===== src/rtl/bbox_halt_stage.sv =====
// Bounding-box stage: R10 triangle -> R11 min/max -> R12 grid snap (+optional clip) -> R13 output.
// Optional screen clipping/culling is compiled in with `define BBOX_SCREEN_CLIP_EN.
module bbox_halt_stage #(
  parameter int SIGFIG = 24,
  parameter int RADIX  = 10,
  parameter int VERTS  = 3,
  parameter int AXIS   = 3,
  parameter int COLORS = 3
) (
  input  logic                                      clk,
  input  logic                                      rst,
  input  logic [VERTS-1:0][AXIS-1:0][SIGFIG-1:0]    tri_R10S,
  input  logic [COLORS-1:0][SIGFIG-1:0]             color_R10U,
  input  logic                                      validTri_R10H,
  input  logic [3:0]                                subSample_RnnnnU,
  input  logic [1:0][SIGFIG-1:0]                    screen_RnnnnS,
  input  logic                                      halt_RnnnnL,
  output logic [VERTS-1:0][AXIS-1:0][SIGFIG-1:0]    tri_R13S,
  output logic [COLORS-1:0][SIGFIG-1:0]             color_R13U,
  output logic [1:0][1:0][SIGFIG-1:0]               box_R13S,
  output logic                                      validTri_R13H
);

  typedef logic [VERTS-1:0][AXIS-1:0][SIGFIG-1:0] tri_t;
  typedef logic [COLORS-1:0][SIGFIG-1:0]          color_t;
  typedef logic [1:0][1:0][SIGFIG-1:0]            box_t;

  tri_t   tri_r11, tri_r12;
  color_t color_r11, color_r12;
  box_t   box_r11, box_r12;
  logic   valid_r11, valid_r12;
  logic   cull_r12;

  box_t              box_mm;
  box_t              box_snap;
  logic              cull_snap;
  logic [SIGFIG-1:0] delta;
  logic [SIGFIG-1:0] mask;

  // Signed per-axis min/max over all vertices, x and y only.
  always_comb begin
    box_mm = '0;
    for (int unsigned a = 0; a < 2; a++) begin
      box_mm[0][a] = tri_R10S[0][a];
      box_mm[1][a] = tri_R10S[0][a];
      for (int unsigned v = 1; v < VERTS; v++) begin
        if ($signed(tri_R10S[v][a]) < $signed(box_mm[0][a]))
          box_mm[0][a] = tri_R10S[v][a];
        if ($signed(tri_R10S[v][a]) > $signed(box_mm[1][a]))
          box_mm[1][a] = tri_R10S[v][a];
      end
    end
  end

`ifdef BBOX_SCREEN_CLIP_EN
  logic [SIGFIG-1:0] lim;
`else
  logic unused_screen;
  assign unused_screen = ^screen_RnnnnS;
`endif

  // Masking floors toward -inf in two's complement, so negatives snap down.
  always_comb begin
    delta     = {{(SIGFIG-4){1'b0}}, subSample_RnnnnU} << (RADIX-3);
    mask      = ~(delta - SIGFIG'(1));
    box_snap  = '0;
    cull_snap = 1'b0;
`ifdef BBOX_SCREEN_CLIP_EN
    lim       = '0;
`endif
    for (int unsigned a = 0; a < 2; a++) begin
      box_snap[0][a] = box_r11[0][a] & mask;
      box_snap[1][a] = box_r11[1][a] & mask;
`ifdef BBOX_SCREEN_CLIP_EN
      lim = screen_RnnnnS[a] - delta;
      if ($signed(box_snap[0][a]) < 0)
        box_snap[0][a] = '0;
      if ($signed(box_snap[1][a]) > $signed(lim))
        box_snap[1][a] = lim;
      if ($signed(box_snap[1][a]) < $signed(box_snap[0][a]))
        cull_snap = 1'b1;
`endif
    end
  end

  // One shared enable: low halt freezes every stage, valids included.
  always_ff @(posedge clk) begin
    if (rst) begin
      tri_r11       <= '0;
      color_r11     <= '0;
      box_r11       <= '0;
      valid_r11     <= 1'b0;
      tri_r12       <= '0;
      color_r12     <= '0;
      box_r12       <= '0;
      valid_r12     <= 1'b0;
      cull_r12      <= 1'b0;
      tri_R13S      <= '0;
      color_R13U    <= '0;
      box_R13S      <= '0;
      validTri_R13H <= 1'b0;
    end else if (halt_RnnnnL) begin
      tri_r11       <= tri_R10S;
      color_r11     <= color_R10U;
      box_r11       <= box_mm;
      valid_r11     <= validTri_R10H;
      tri_r12       <= tri_r11;
      color_r12     <= color_r11;
      box_r12       <= box_snap;
      valid_r12     <= valid_r11;
      cull_r12      <= cull_snap;
      tri_R13S      <= tri_r12;
      color_R13U    <= color_r12;
      box_R13S      <= box_r12;
      validTri_R13H <= valid_r12 & ~cull_r12;
    end
  end

endmodule

===== config.mk =====
export PLATFORM = ihp-sg13g2
export DESIGN_NAME = bbox_halt_stage
export DESIGN_NICKNAME = d
export VERILOG_FILES = /design/src/rtl/bbox_halt_stage.sv
export SDC_FILE = /design/constraint.sdc
export NUM_CORES = 2
export LEC_CHECK = 0
export BUFFER_PORTS_ARGS = -buffer_cell sg13g2_buf_2
export CORE_MARGIN = 25
export CORE_UTILIZATION = 55
export DETAILED_ROUTE_END_ITERATION = 10
export PLACE_DENSITY = 0.91
export SYNTH_ARGS = -nofsm -noshare
export SYNTH_HDL_FRONTEND = slang
export SYNTH_SLANG_ARGS = --single-unit

===== constraint.sdc =====
create_clock -name clk -period 3.1 [get_ports clk]
set_clock_uncertainty 0.1 [all_clocks]
set_input_delay 0.155 -clock clk [delete_from_list [all_inputs] [get_ports clk]]
set_output_delay 0.155 -clock clk [all_outputs]
set_load 0.1 [all_outputs]

===== ihp-sg13g2_excerpts/config.mk =====
# Some lines of ihp-sg13g2/config.mk
# The design's config.mk overrides what is set with ?=.
export DONT_USE_CELLS += \
sg13g2_lgcp_1 \
sg13g2_sighold \
sg13g2_slgcp_1 \
sg13g2_dfrbp_2
export CORE_MARGIN ?= 17.5
export PLACE_DENSITY ?= 0.65
export MIN_ROUTING_LAYER    ?= Metal2
export MAX_ROUTING_LAYER    ?= Metal5

===== ihp-sg13g2_excerpts/tech.lef =====
# Some lines of ihp-sg13g2/lef/sg13g2_tech.lef
LAYER Metal2
  TYPE ROUTING ;
  DIRECTION VERTICAL ;
  PITCH 0.48 ;
  WIDTH 0.20 ;
END Metal2
LAYER Metal3
  TYPE ROUTING ;
  DIRECTION HORIZONTAL ;
  PITCH 0.42 ;
  WIDTH 0.20 ;
END Metal3
LAYER Metal4
  TYPE ROUTING ;
  DIRECTION VERTICAL ;
  PITCH 0.48 ;
  WIDTH 0.20 ;
END Metal4
LAYER Metal5
  TYPE ROUTING ;
  DIRECTION HORIZONTAL ;
  PITCH 0.42 ;
  WIDTH 0.20 ;
END Metal5
# Some lines of ihp-sg13g2/lef/sg13g2_stdcell.lef
SITE CoreSite
  CLASS CORE ;
  SIZE 0.48 BY 3.78 ;
END CoreSite

===== ihp-sg13g2_excerpts/setRC.tcl =====
# Some lines of ihp-sg13g2/setRC.tcl
# kohm/um and pF/um, for estimates until the routed wires are extracted.
set_layer_rc -layer Metal2 -resistance 2.53519E-03 -capacitance 1.69121E-04
set_layer_rc -layer Metal3 -resistance 1.54329E-03 -capacitance 1.82832E-04
set_layer_rc -layer Metal4 -resistance 6.31424E-04 -capacitance 1.66454E-04
set_layer_rc -layer Metal5 -resistance 6.84051E-04 -capacitance 8.57431E-05
set_wire_rc -signal -resistance 2.07259E-03 -capacitance 1.73072E-04
set_wire_rc -clock -resistance 2.48603E-03 -capacitance 1.44812E-04

===== ihp-sg13g2_excerpts/cells.lib =====
/* Excerpt of the cell library that the flow read, with its values unchanged. Cells: for some kinds
   of gate, the type with the most instances after synthesis. It also covers part of the worst setup
   path after layout. Delay tables are given for some arcs of that path. The other tables are
   samples, cut to their first index points. Everything else is left out. */
/* ihp-sg13g2/lib/sg13g2_stdcell_typ_1p20V_25C.lib */
library (sg13g2_stdcell_typ_1p20V_25C) {
  delay_model : table_lookup;
  capacitive_load_unit (1,pf);
  leakage_power_unit : "1pW";
  time_unit : "1ns";
  voltage_unit : "1V";
  nom_temperature : 25;
  nom_voltage : 1.2;
  operating_conditions (sg13g2_stdcell_typ_1p20V_25C) {
    process : 1;
    temperature : 25;
    voltage : 1.2;
  }
  lu_table_template (TIMING_DELAY_7x7ds1) {
    variable_1 : input_net_transition;
    variable_2 : total_output_net_capacitance;
  }
  power_lut_template (passive_POWER_7x1ds1) {
    variable_1 : input_transition_time;
  }
  cell (sg13g2_a21oi_1) {
    area : 9.072;
    cell_leakage_power : 114.477;
    pin (Y) {
      direction : "output";
      function : "!((A1*A2)+B1)";
      max_capacitance : 0.3;
    }
    pin (A1) {
      direction : "input";
      capacitance : 0.00301392;
      rise_capacitance : 0.00298592;
      fall_capacitance : 0.00304192;
    }
    pin (A2) {
      direction : "input";
      capacitance : 0.00304949;
      rise_capacitance : 0.00309582;
      fall_capacitance : 0.00300316;
    }
    pin (B1) {
      direction : "input";
      capacitance : 0.00287829;
      rise_capacitance : 0.0029488;
      fall_capacitance : 0.00280779;
    }
  }
  cell (sg13g2_buf_1) {
    area : 7.2576;
    cell_leakage_power : 110.317;
    pin (X) {
      direction : "output";
      function : "A";
      max_capacitance : 0.3;
    }
    pin (A) {
      direction : "input";
      capacitance : 0.00226339;
      rise_capacitance : 0.00229273;
      fall_capacitance : 0.00223405;
    }
  }
  cell (sg13g2_buf_8) {
    area : 23.5872;
    pin (X) {
      direction : "output";
      function : "A";
      max_capacitance : 2.4;
      timing () {
        related_pin : "A";
        timing_sense : positive_unate;
        timing_type : combinational;
        cell_fall (TIMING_DELAY_7x7ds1) {
          index_1 ("0.0186, 0.0966, 0.174, 0.3294, 0.6408, 1.263, 2.5074");
          index_2 ("0.001, 0.1872, 0.312, 0.5184, 0.864, 1.44, 2.4");
          values ( \
            "0.0630408, 0.128584, 0.164302, 0.222447, 0.319423, 0.480942, 0.749679", \
            "0.100198, 0.166951, 0.202729, 0.260967, 0.357986, 0.519298, 0.787991", \
            "0.124937, 0.193854, 0.229647, 0.287936, 0.384826, 0.546217, 0.814808", \
            "0.160674, 0.234479, 0.270332, 0.328381, 0.425315, 0.58644, 0.855168", \
            "0.209615, 0.292884, 0.329405, 0.386781, 0.483137, 0.643491, 0.912004", \
            "0.270826, 0.368124, 0.405768, 0.465241, 0.5607, 0.720198, 0.98756", \
            "0.347584, 0.465706, 0.509064, 0.569767, 0.666411, 0.82741, 1.09411" \
          );
        }
      }
    }
    pin (A) {
      direction : "input";
      capacitance : 0.00856578;
      rise_capacitance : 0.00870885;
      fall_capacitance : 0.00842272;
    }
  }
  cell (sg13g2_dfrbpq_1) {
    area : 48.9888;
    cell_leakage_power : 510.516;
    pin (Q) {
      direction : "output";
      function : "IQ";
      max_capacitance : 0.3;
    }
    pin (CLK) {
      direction : "input";
      capacitance : 0.00276968;
      rise_capacitance : 0.00296935;
      fall_capacitance : 0.00253673;
      internal_power () {
        rise_power (passive_POWER_7x1ds1) {
          index_1 ("0.0186, 0.0966, 0.174");
          values ( \
            "0.0110468, 0.0106605, 0.0106869" \
          );
        }
      }
    }
    pin (D) {
      direction : "input";
      capacitance : 0.00141962;
      rise_capacitance : 0.00140953;
      fall_capacitance : 0.00142972;
    }
    pin (RESET_B) {
      direction : "input";
      capacitance : 0.00508666;
      rise_capacitance : 0.00509659;
      fall_capacitance : 0.00507838;
    }
    ff (IQ,IQN) {
      clear : "RESET_B'";
      clocked_on : "CLK";
      next_state : "D";
    }
  }
  cell (sg13g2_nand2_1) {
    area : 7.2576;
    cell_leakage_power : 81.2456;
    pin (Y) {
      direction : "output";
      function : "!(A*B)";
      max_capacitance : 0.3;
    }
    pin (A) {
      direction : "input";
      capacitance : 0.00288593;
      rise_capacitance : 0.00292764;
      fall_capacitance : 0.00284422;
    }
    pin (B) {
      direction : "input";
      capacitance : 0.00297812;
      rise_capacitance : 0.00309603;
      fall_capacitance : 0.0028602;
    }
  }
  cell (sg13g2_nor3_2) {
    area : 16.3296;
    pin (Y) {
      direction : "output";
      function : "!(A+B+C)";
      max_capacitance : 0.6;
      timing () {
        related_pin : "C";
        timing_sense : negative_unate;
        timing_type : combinational;
        cell_rise (TIMING_DELAY_7x7ds1) {
          index_1 ("0.0186, 0.0966, 0.174, 0.3294, 0.6408, 1.263, 2.5074");
          index_2 ("0.001, 0.0468, 0.078, 0.1296, 0.216, 0.36, 0.6");
          values ( \
            "0.0462979, 0.253526, 0.390759, 0.617562, 0.997037, 1.62928, 2.68308", \
            "0.0695274, 0.282839, 0.420789, 0.648393, 1.02916, 1.66096, 2.71514", \
            "0.0837911, 0.313448, 0.451341, 0.678827, 1.05892, 1.69223, 2.74592", \
            "0.103388, 0.372808, 0.514885, 0.74282, 1.1224, 1.75539, 2.80949", \
            "0.131708, 0.469908, 0.631673, 0.872589, 1.25616, 1.88833, 2.94145", \
            "0.171893, 0.606864, 0.806901, 1.08925, 1.50625, 2.1514, 3.20189", \
            "0.229713, 0.794729, 1.05377, 1.40776, 1.91268, 2.63493, 3.73142" \
          );
        }
      }
    }
    pin (A) {
      direction : "input";
      capacitance : 0.00575969;
      rise_capacitance : 0.00569391;
      fall_capacitance : 0.00582547;
    }
    pin (B) {
      direction : "input";
      capacitance : 0.0057518;
      rise_capacitance : 0.00575015;
      fall_capacitance : 0.00575344;
    }
    pin (C) {
      direction : "input";
      capacitance : 0.00557185;
      rise_capacitance : 0.00574315;
      fall_capacitance : 0.00540054;
    }
  }
  cell (sg13g2_xnor2_1) {
    area : 14.5152;
    pin (Y) {
      direction : "output";
      function : "!(A^B)";
      max_capacitance : 0.3;
      timing () {
        related_pin : "A";
        timing_sense : non_unate;
        timing_type : combinational;
        cell_rise (TIMING_DELAY_7x7ds1) {
          index_1 ("0.0186, 0.0966, 0.174, 0.3294, 0.6408, 1.263, 2.5074");
          index_2 ("0.001, 0.0234, 0.039, 0.0648, 0.108, 0.18, 0.3");
          values ( \
            "0.0543961, 0.186415, 0.276347, 0.425112, 0.673708, 1.0878, 1.77715", \
            "0.0819378, 0.218583, 0.308879, 0.457737, 0.706543, 1.12047, 1.81123", \
            "0.0990472, 0.246367, 0.337443, 0.486359, 0.735361, 1.15033, 1.8393", \
            "0.12188, 0.295512, 0.392438, 0.544284, 0.793939, 1.20834, 1.89846", \
            "0.150674, 0.374493, 0.486539, 0.652652, 0.911142, 1.32857, 2.01918", \
            "0.186094, 0.487448, 0.627663, 0.825129, 1.11529, 1.55645, 2.25615", \
            "0.232454, 0.638056, 0.827124, 1.08221, 1.43543, 1.94333, 2.70026" \
          );
        }
      }
    }
    pin (A) {
      direction : "input";
      capacitance : 0.00562179;
      rise_capacitance : 0.00565498;
      fall_capacitance : 0.0055886;
    }
    pin (B) {
      direction : "input";
      capacitance : 0.00508831;
      rise_capacitance : 0.00510961;
      fall_capacitance : 0.00506701;
    }
  }
}

# The excerpt's cells in the synthesized netlist
# synth_cell_usage
cell	n	total_area_um2
nand2_1	2029	14725.7
dfrbpq_1	1071	52467.0
a21oi_1	1026	9307.9
buf_1	496	3599.8
xnor2_1	35	508.0
buf_8	26	613.3
nor3_2	1	16.3
types not in the excerpt (34)	1172	12147.6
all cells	5856	93385.5

# Cell delays on the worst setup path of the routed design
# Extracted parasitics: loads include the wires, and delays are computed at the effective capacitance, not at the whole load.
# layout_launch
kind	input port to flip-flop
port_arrival_ns	0.1550
# layout_path_arcs
cell	arc	edges	wire_delay_in_ns	input_slew_ns	output_load_pF	cell_delay_ns	t_out_ns
dlygate4sd3_1	A to X	rise to rise	0.0000	0.0001	0.0073	0.3574	0.5124
buf_2	A to X	rise to rise	0.0001	0.0497	0.0542	0.1510	0.6635
xnor2_1	A to Y	rise to rise	0.0021	0.1170	0.0101	0.1429	0.8085
nand4_1	B to Y	rise to fall	0.0002	0.1149	0.0179	0.2427	1.0514
buf_1	A to X	fall to fall	0.0002	0.2272	0.0059	0.1277	1.1793
nand2b_1	B to Y	fall to rise	0.0001	0.0346	0.0100	0.0586	1.2380
a21oi_2	A2 to Y	rise to fall	0.0001	0.0551	0.0172	0.0896	1.3278
nor4_2	B to Y	fall to rise	0.0002	0.0693	0.0180	0.2254	1.5533
o21ai_1	A2 to Y	rise to fall	0.0004	0.2058	0.0136	0.1508	1.7045
buf_8	A to X	fall to fall	0.0001	0.1091	0.0523	0.1219	1.8266
buf_1	A to X	fall to fall	0.0021	0.0368	0.0156	0.0964	1.9251
mux2_2	S to X	fall to fall	0.0001	0.0566	0.0262	0.1878	2.1130
xnor2_1	B to Y	fall to fall	0.0002	0.0715	0.0098	0.1303	2.2435
nor3_2	C to Y	fall to rise	0.0002	0.0950	0.0179	0.1475	2.3911
buf_2	A to X	rise to rise	0.0005	0.1491	0.0082	0.1212	2.5128
nand3_1	A to Y	rise to fall	0.0000	0.0337	0.0106	0.1085	2.6214
o21ai_1	A1 to Y	fall to rise	0.0000	0.1175	0.0096	0.1631	2.7845
buf_1	A to X	rise to rise	0.0001	0.1312	0.0045	0.1026	2.8872
nor3_1	C to Y	rise to fall	0.0000	0.0320	0.0116	0.0530	2.9402
buf_2	A to X	fall to fall	0.0001	0.0618	0.0398	0.1332	3.0735
or4_1	D to X	fall to fall	0.0009	0.0737	0.0071	0.1826	3.2570
nand3b_1	B to Y	fall to rise	0.0001	0.0535	0.0020	0.0447	3.3018
# layout_capture
arrival_ns	3.3018
required_time_ns	3.2923
path_slack_ns	-0.0095

==> impl_metrics.prom <==
# TYPE chip_impl_metric gauge
chip_impl_metric{name="synthDistinctLibCells",unit=""} 41
chip_impl_metric{name="tapcell.inserted",unit=""} 0
chip_impl_info{name="clockRootBuffer",value="buf_16"} 1
chip_impl_info{name="synth.top_cells.by_count",value="nand2_1, dfrbpq_1, a21oi_1, buf_1, nor2_1"} 1
chip_impl_info{name="holdPathEnd",value="tri_r11[106]"} 1
chip_impl_metric{name="max_clock_freq",unit="MHz"} 321.6
chip_impl_metric{name="grt_pass1_vias",unit=""} 48390
chip_impl_metric{name="max_slew.worst_pin.slew",unit="ns"} 0.5049
chip_impl_info{name="crit_path_start_kind",value="primary input"} 1
chip_impl_info{name="timing.hold.worst.start",value="tri_R10S[106]"} 1
chip_impl_metric{name="fp.dieW",unit="um"} 462.1
chip_impl_metric{name="setup_viol",unit=""} 5
chip_impl_info{name="synth_most_common_cell",value="nand2_1"} 1
chip_impl_metric{name="power.ir.vdd_worst",unit="V"} 0.008344
chip_impl_info{name="top_signal_layer_used",value="Metal5"} 1
chip_impl_metric{name="arrival",unit="ns"} 3.30
chip_impl_metric{name="fill_cells",unit=""} 6868
chip_impl_metric{name="ys_warns",unit=""} 1
chip_impl_info{name="synth_top_area_cell",value="dfrbpq_1"} 1
chip_impl_metric{name="routed_length_on_metal2",unit="um"} 136000
chip_impl_info{name="violations",value="fanout limit, setup timing"} 1
chip_impl_metric{name="final_hold_fails",unit=""} 0
chip_impl_info{name="critPathKind",value="primary input to flop"} 1
chip_impl_metric{name="max_cap_violations",unit=""} 0
chip_impl_metric{name="ratio_of_cells_with_drive_above_1_in_the_final_layout",unit="%"} 11.21
chip_impl_metric{name="first_iter_violations",unit=""} 5484
chip_impl_metric{name="floorplan.initialDensity",unit="%"} 55.61
chip_impl_metric{name="metal3_length",unit="um"} 99910
chip_impl_info{name="yosys-top-cells-area",value="dfrbpq_1, nand2_1, a21oi_1"} 1
chip_impl_info{name="outcome",value="complete, but fails checks"} 1
chip_impl_info{name="critical_path.endpoint_type",value="flop"} 1
chip_impl_metric{name="cts_buffer_depth",unit=""} 4
chip_impl_metric{name="total_power",unit="mW"} 35.99
chip_impl_metric{name="dr_wl_metal4",unit="um"} 34430
chip_impl_metric{name="drc",unit=""} 0
chip_impl_metric{name="ys_seq_area_share",unit="%"} 56.18
chip_impl_metric{name="wire_length_of_the_first_global_routing_pass",unit="um"} 390400
chip_impl_metric{name="via_count_normalized_by_instance_count",unit=""} 6.354
chip_impl_metric{name="fp.dieArea",unit="sq mm"} 0.2135
chip_impl_metric{name="netlist_instances",unit=""} 5856
chip_impl_metric{name="pin_count",unit=""} 729
chip_impl_info{name="crit-reg2reg-launch",value="tri_r11[190]"} 1
chip_impl_metric{name="dr.pass1.iters",unit=""} 5
chip_impl_metric{name="power.density_cell_area",unit="mW/mm^2"} 299.2
chip_impl_info{name="synth_flop_cell",value="dfrbpq_1"} 1
chip_impl_metric{name="gpl.final_weighted_congestion",unit=""} 0.5989
chip_impl_metric{name="gr-usage-all-layers",unit="%"} 15.74
chip_impl_metric{name="portBuffers",unit=""} 652
chip_impl_metric{name="area_of_the_mapped_netlist",unit="sq mm"} 0.09339
chip_impl_metric{name="r2r_slack",unit="ns"} 2.18
chip_impl_metric{name="tritoncts_num_sinks",unit=""} 1071
chip_impl_metric{name="hpwl_after_detailed_placement",unit="um"} 182800
chip_impl_metric{name="fp-row-count",unit=""} 108
chip_impl_metric{name="maxSlewHeadroom",unit="%"} 79.86
chip_impl_info{name="hp-class",value="primary input to flop"} 1
chip_impl_info{name="crit-reg2reg-capture",value="tri_r11[190]"} 1
chip_impl_metric{name="worstHoldPathCells",unit=""} 4
chip_impl_metric{name="flow.area_growth_from_synthesis",unit="%"} 28.81
chip_impl_metric{name="drtAntennaViolNets",unit=""} 0
chip_impl_metric{name="dp_worst_setup_slack",unit="ns"} 0.02983
chip_impl_metric{name="drt-wirelength-per-cell",unit="um"} 33.40
chip_impl_metric{name="leakagePower",unit="nW"} 3881
chip_impl_metric{name="die-height",unit="um"} 462.1
chip_impl_metric{name="post-route-worst-setup-slack",unit="ns"} -0.009507
chip_impl_metric{name="tritoncts.num_buffers",unit=""} 183
chip_impl_info{name="clock_tree_from_tritoncts",value="built"} 1
chip_impl_metric{name="timing.reg2reg.worst_path_depth",unit=""} 3
chip_impl_metric{name="via_count",unit=""} 51570
chip_impl_metric{name="ctsHtreeMaxLevel",unit=""} 5
chip_impl_metric{name="critPathRequiredTime",unit="ns"} 3.29
chip_impl_metric{name="drt-total-wl",unit="um"} 271100
chip_impl_metric{name="clock_latency",unit="ns"} 0.41
chip_impl_metric{name="core_area",unit="sq mm"} 0.1679
chip_impl_metric{name="holdWs",unit="ns"} 0.07770
chip_impl_metric{name="yosysTopAreaCellShare",unit="%"} 56.18
chip_impl_metric{name="cts.clk_slew.worst_paths",unit="ns"} 0.03
chip_impl_metric{name="slew_violations",unit=""} 0
chip_impl_metric{name="synth.ff_latch_count",unit=""} 1071
chip_impl_metric{name="antenna_found_initial",unit=""} 6
chip_impl_metric{name="syn_avg_cell_area",unit="sq um"} 15.95
chip_impl_metric{name="fin_crit_sh",unit="%"} 100.3
chip_impl_metric{name="pin_count_of_the_biggest_net_entering_global_routing",unit=""} 17
chip_impl_metric{name="finish.utilization",unit="%"} 71.63
chip_impl_metric{name="num-nets-final",unit=""} 8454
chip_impl_metric{name="post_route_minimum_period",unit="ns"} 3.110
chip_impl_metric{name="drv_fanout",unit=""} 1
chip_impl_metric{name="critPathMaxFanout",unit=""} 8
chip_impl_metric{name="setup_total_negative_slack",unit="ns"} -0.02814
chip_impl_metric{name="remaining_global_route_overflow",unit=""} 0
[registers in the layout (all words and copies together) (netlist names)]
register and flops:
tri_R13S 216, box_R13S 68, valid_r11 1, color_r12 72, validTri_R13H 1, box_r11 68
color_R13U 72, tri_r11 216, color_r11 72, tri_r12 216, box_r12 68, valid_r12 1
[metal layers]
layer	vias up	GRT usage, %
Metal3	3828	20.44
Metal4	100	3.203
Metal5	-	0.01102
Metal2	24220	41.72
Metal1	23430	-
[where the power goes]
part / switching, mW / total [mW] / internal (mW)
clock network: 4.54 / 13.4 / 8.88
logic: 1.94 / 2.99 / 1.05
registers: 0.221 / 19.6 / 19.4
total: 6.70 / 36.0 / 29.3
[cell usage in the layout, fill, tap and decap left out, types with 37 or more instances in the layout]
master         Yosys  layout
nor3_1            40      37
mux2_1           104     102
buf_1            496     605
nand3_1           96      96
a22oi_1           92      92
inv_1            106     107
nor2b_1           66      66
nand2_1         2029    2029
tiehi              1    1071
a21oi_1         1026    1025
dlygate4sd3_1      0     285
o21ai_1          112     112
dfrbpq_1        1071    1071
nor2_1           152     150
buf_16             2     189
buf_2             50     670
nand2b_1          60      60
[critical path, stage by stage]
cell	delay (ns)
dlygate4sd3_1	0.36
buf_2	0.15
xnor2_1	0.14
nand4_1	0.24
buf_1	0.13
nand2b_1	0.06
a21oi_2	0.09
nor4_2	0.23
o21ai_1	0.15
buf_8	0.12
buf_1	0.10
mux2_2	0.19
xnor2_1	0.13
nor3_2	0.15
buf_2	0.12
nand3_1	0.11
o21ai_1	0.16
buf_1	0.10
nor3_1	0.05
buf_2	0.13
or4_1	0.18
nand3b_1	0.04
[cell families after synthesis]
logic type	after synthesis	synth area share, %
buffers and inverters	714	6.225
AOI/OAI and AO/OA	1295	13.07
DFF	1071	56.18
other	2	0.01554
and+or+nand+nor	2615	21.61
xor gates and xnor gates	53	0.8238
muxes	106	2.063
[worst max-delay path by stage]
stage                  startpoint     endpoint  depth (start not counted)
global placement     tri_R10S[92]  box_r11[65]                         19
detailed placement  tri_R10S[105]  box_r11[80]                         19
global route         tri_R10S[22]  box_r11[64]                         21
CTS                  tri_R10S[41]  box_r11[92]                         20
floorplan           tri_R10S[110]  box_r11[89]                         21
finish               tri_R10S[22]  box_r11[63]                         22
[cell type report]
class                      count  area [sq um]  area share (%)
antenna                        1         5.443        0.004525
timing repair buffer        1578         15490           12.88
tie                         1099          7976           6.631
multi-input combinational   4069         35180           29.25
inverter                     108         591.5          0.4917
sequential                  1071         52470           43.62
clock buffer                 189          8573           7.127
clock inverter                 1         5.443        0.004525
[per-stage QoR]
| step | instances | instance area (sq um) |
|---|---|---|
| finish | 8116 | 120300 |
| global route | 8115 | 120300 |
| CTS | 8103 | 120100 |
| detailed placement | 7626 | 106800 |
| global placement | 7626 | 106800 |
| floorplan | 6953 | 101400 |
[repair_timing]
item	in CTS	in global routing
setup buffers	0	12
gates resized for setup	0	27
setup endpoints to repair	0	64
hold endpoints to repair	339	0
hold buffers	287	0
No activity file was read; power rests on OpenSTA's default activity.
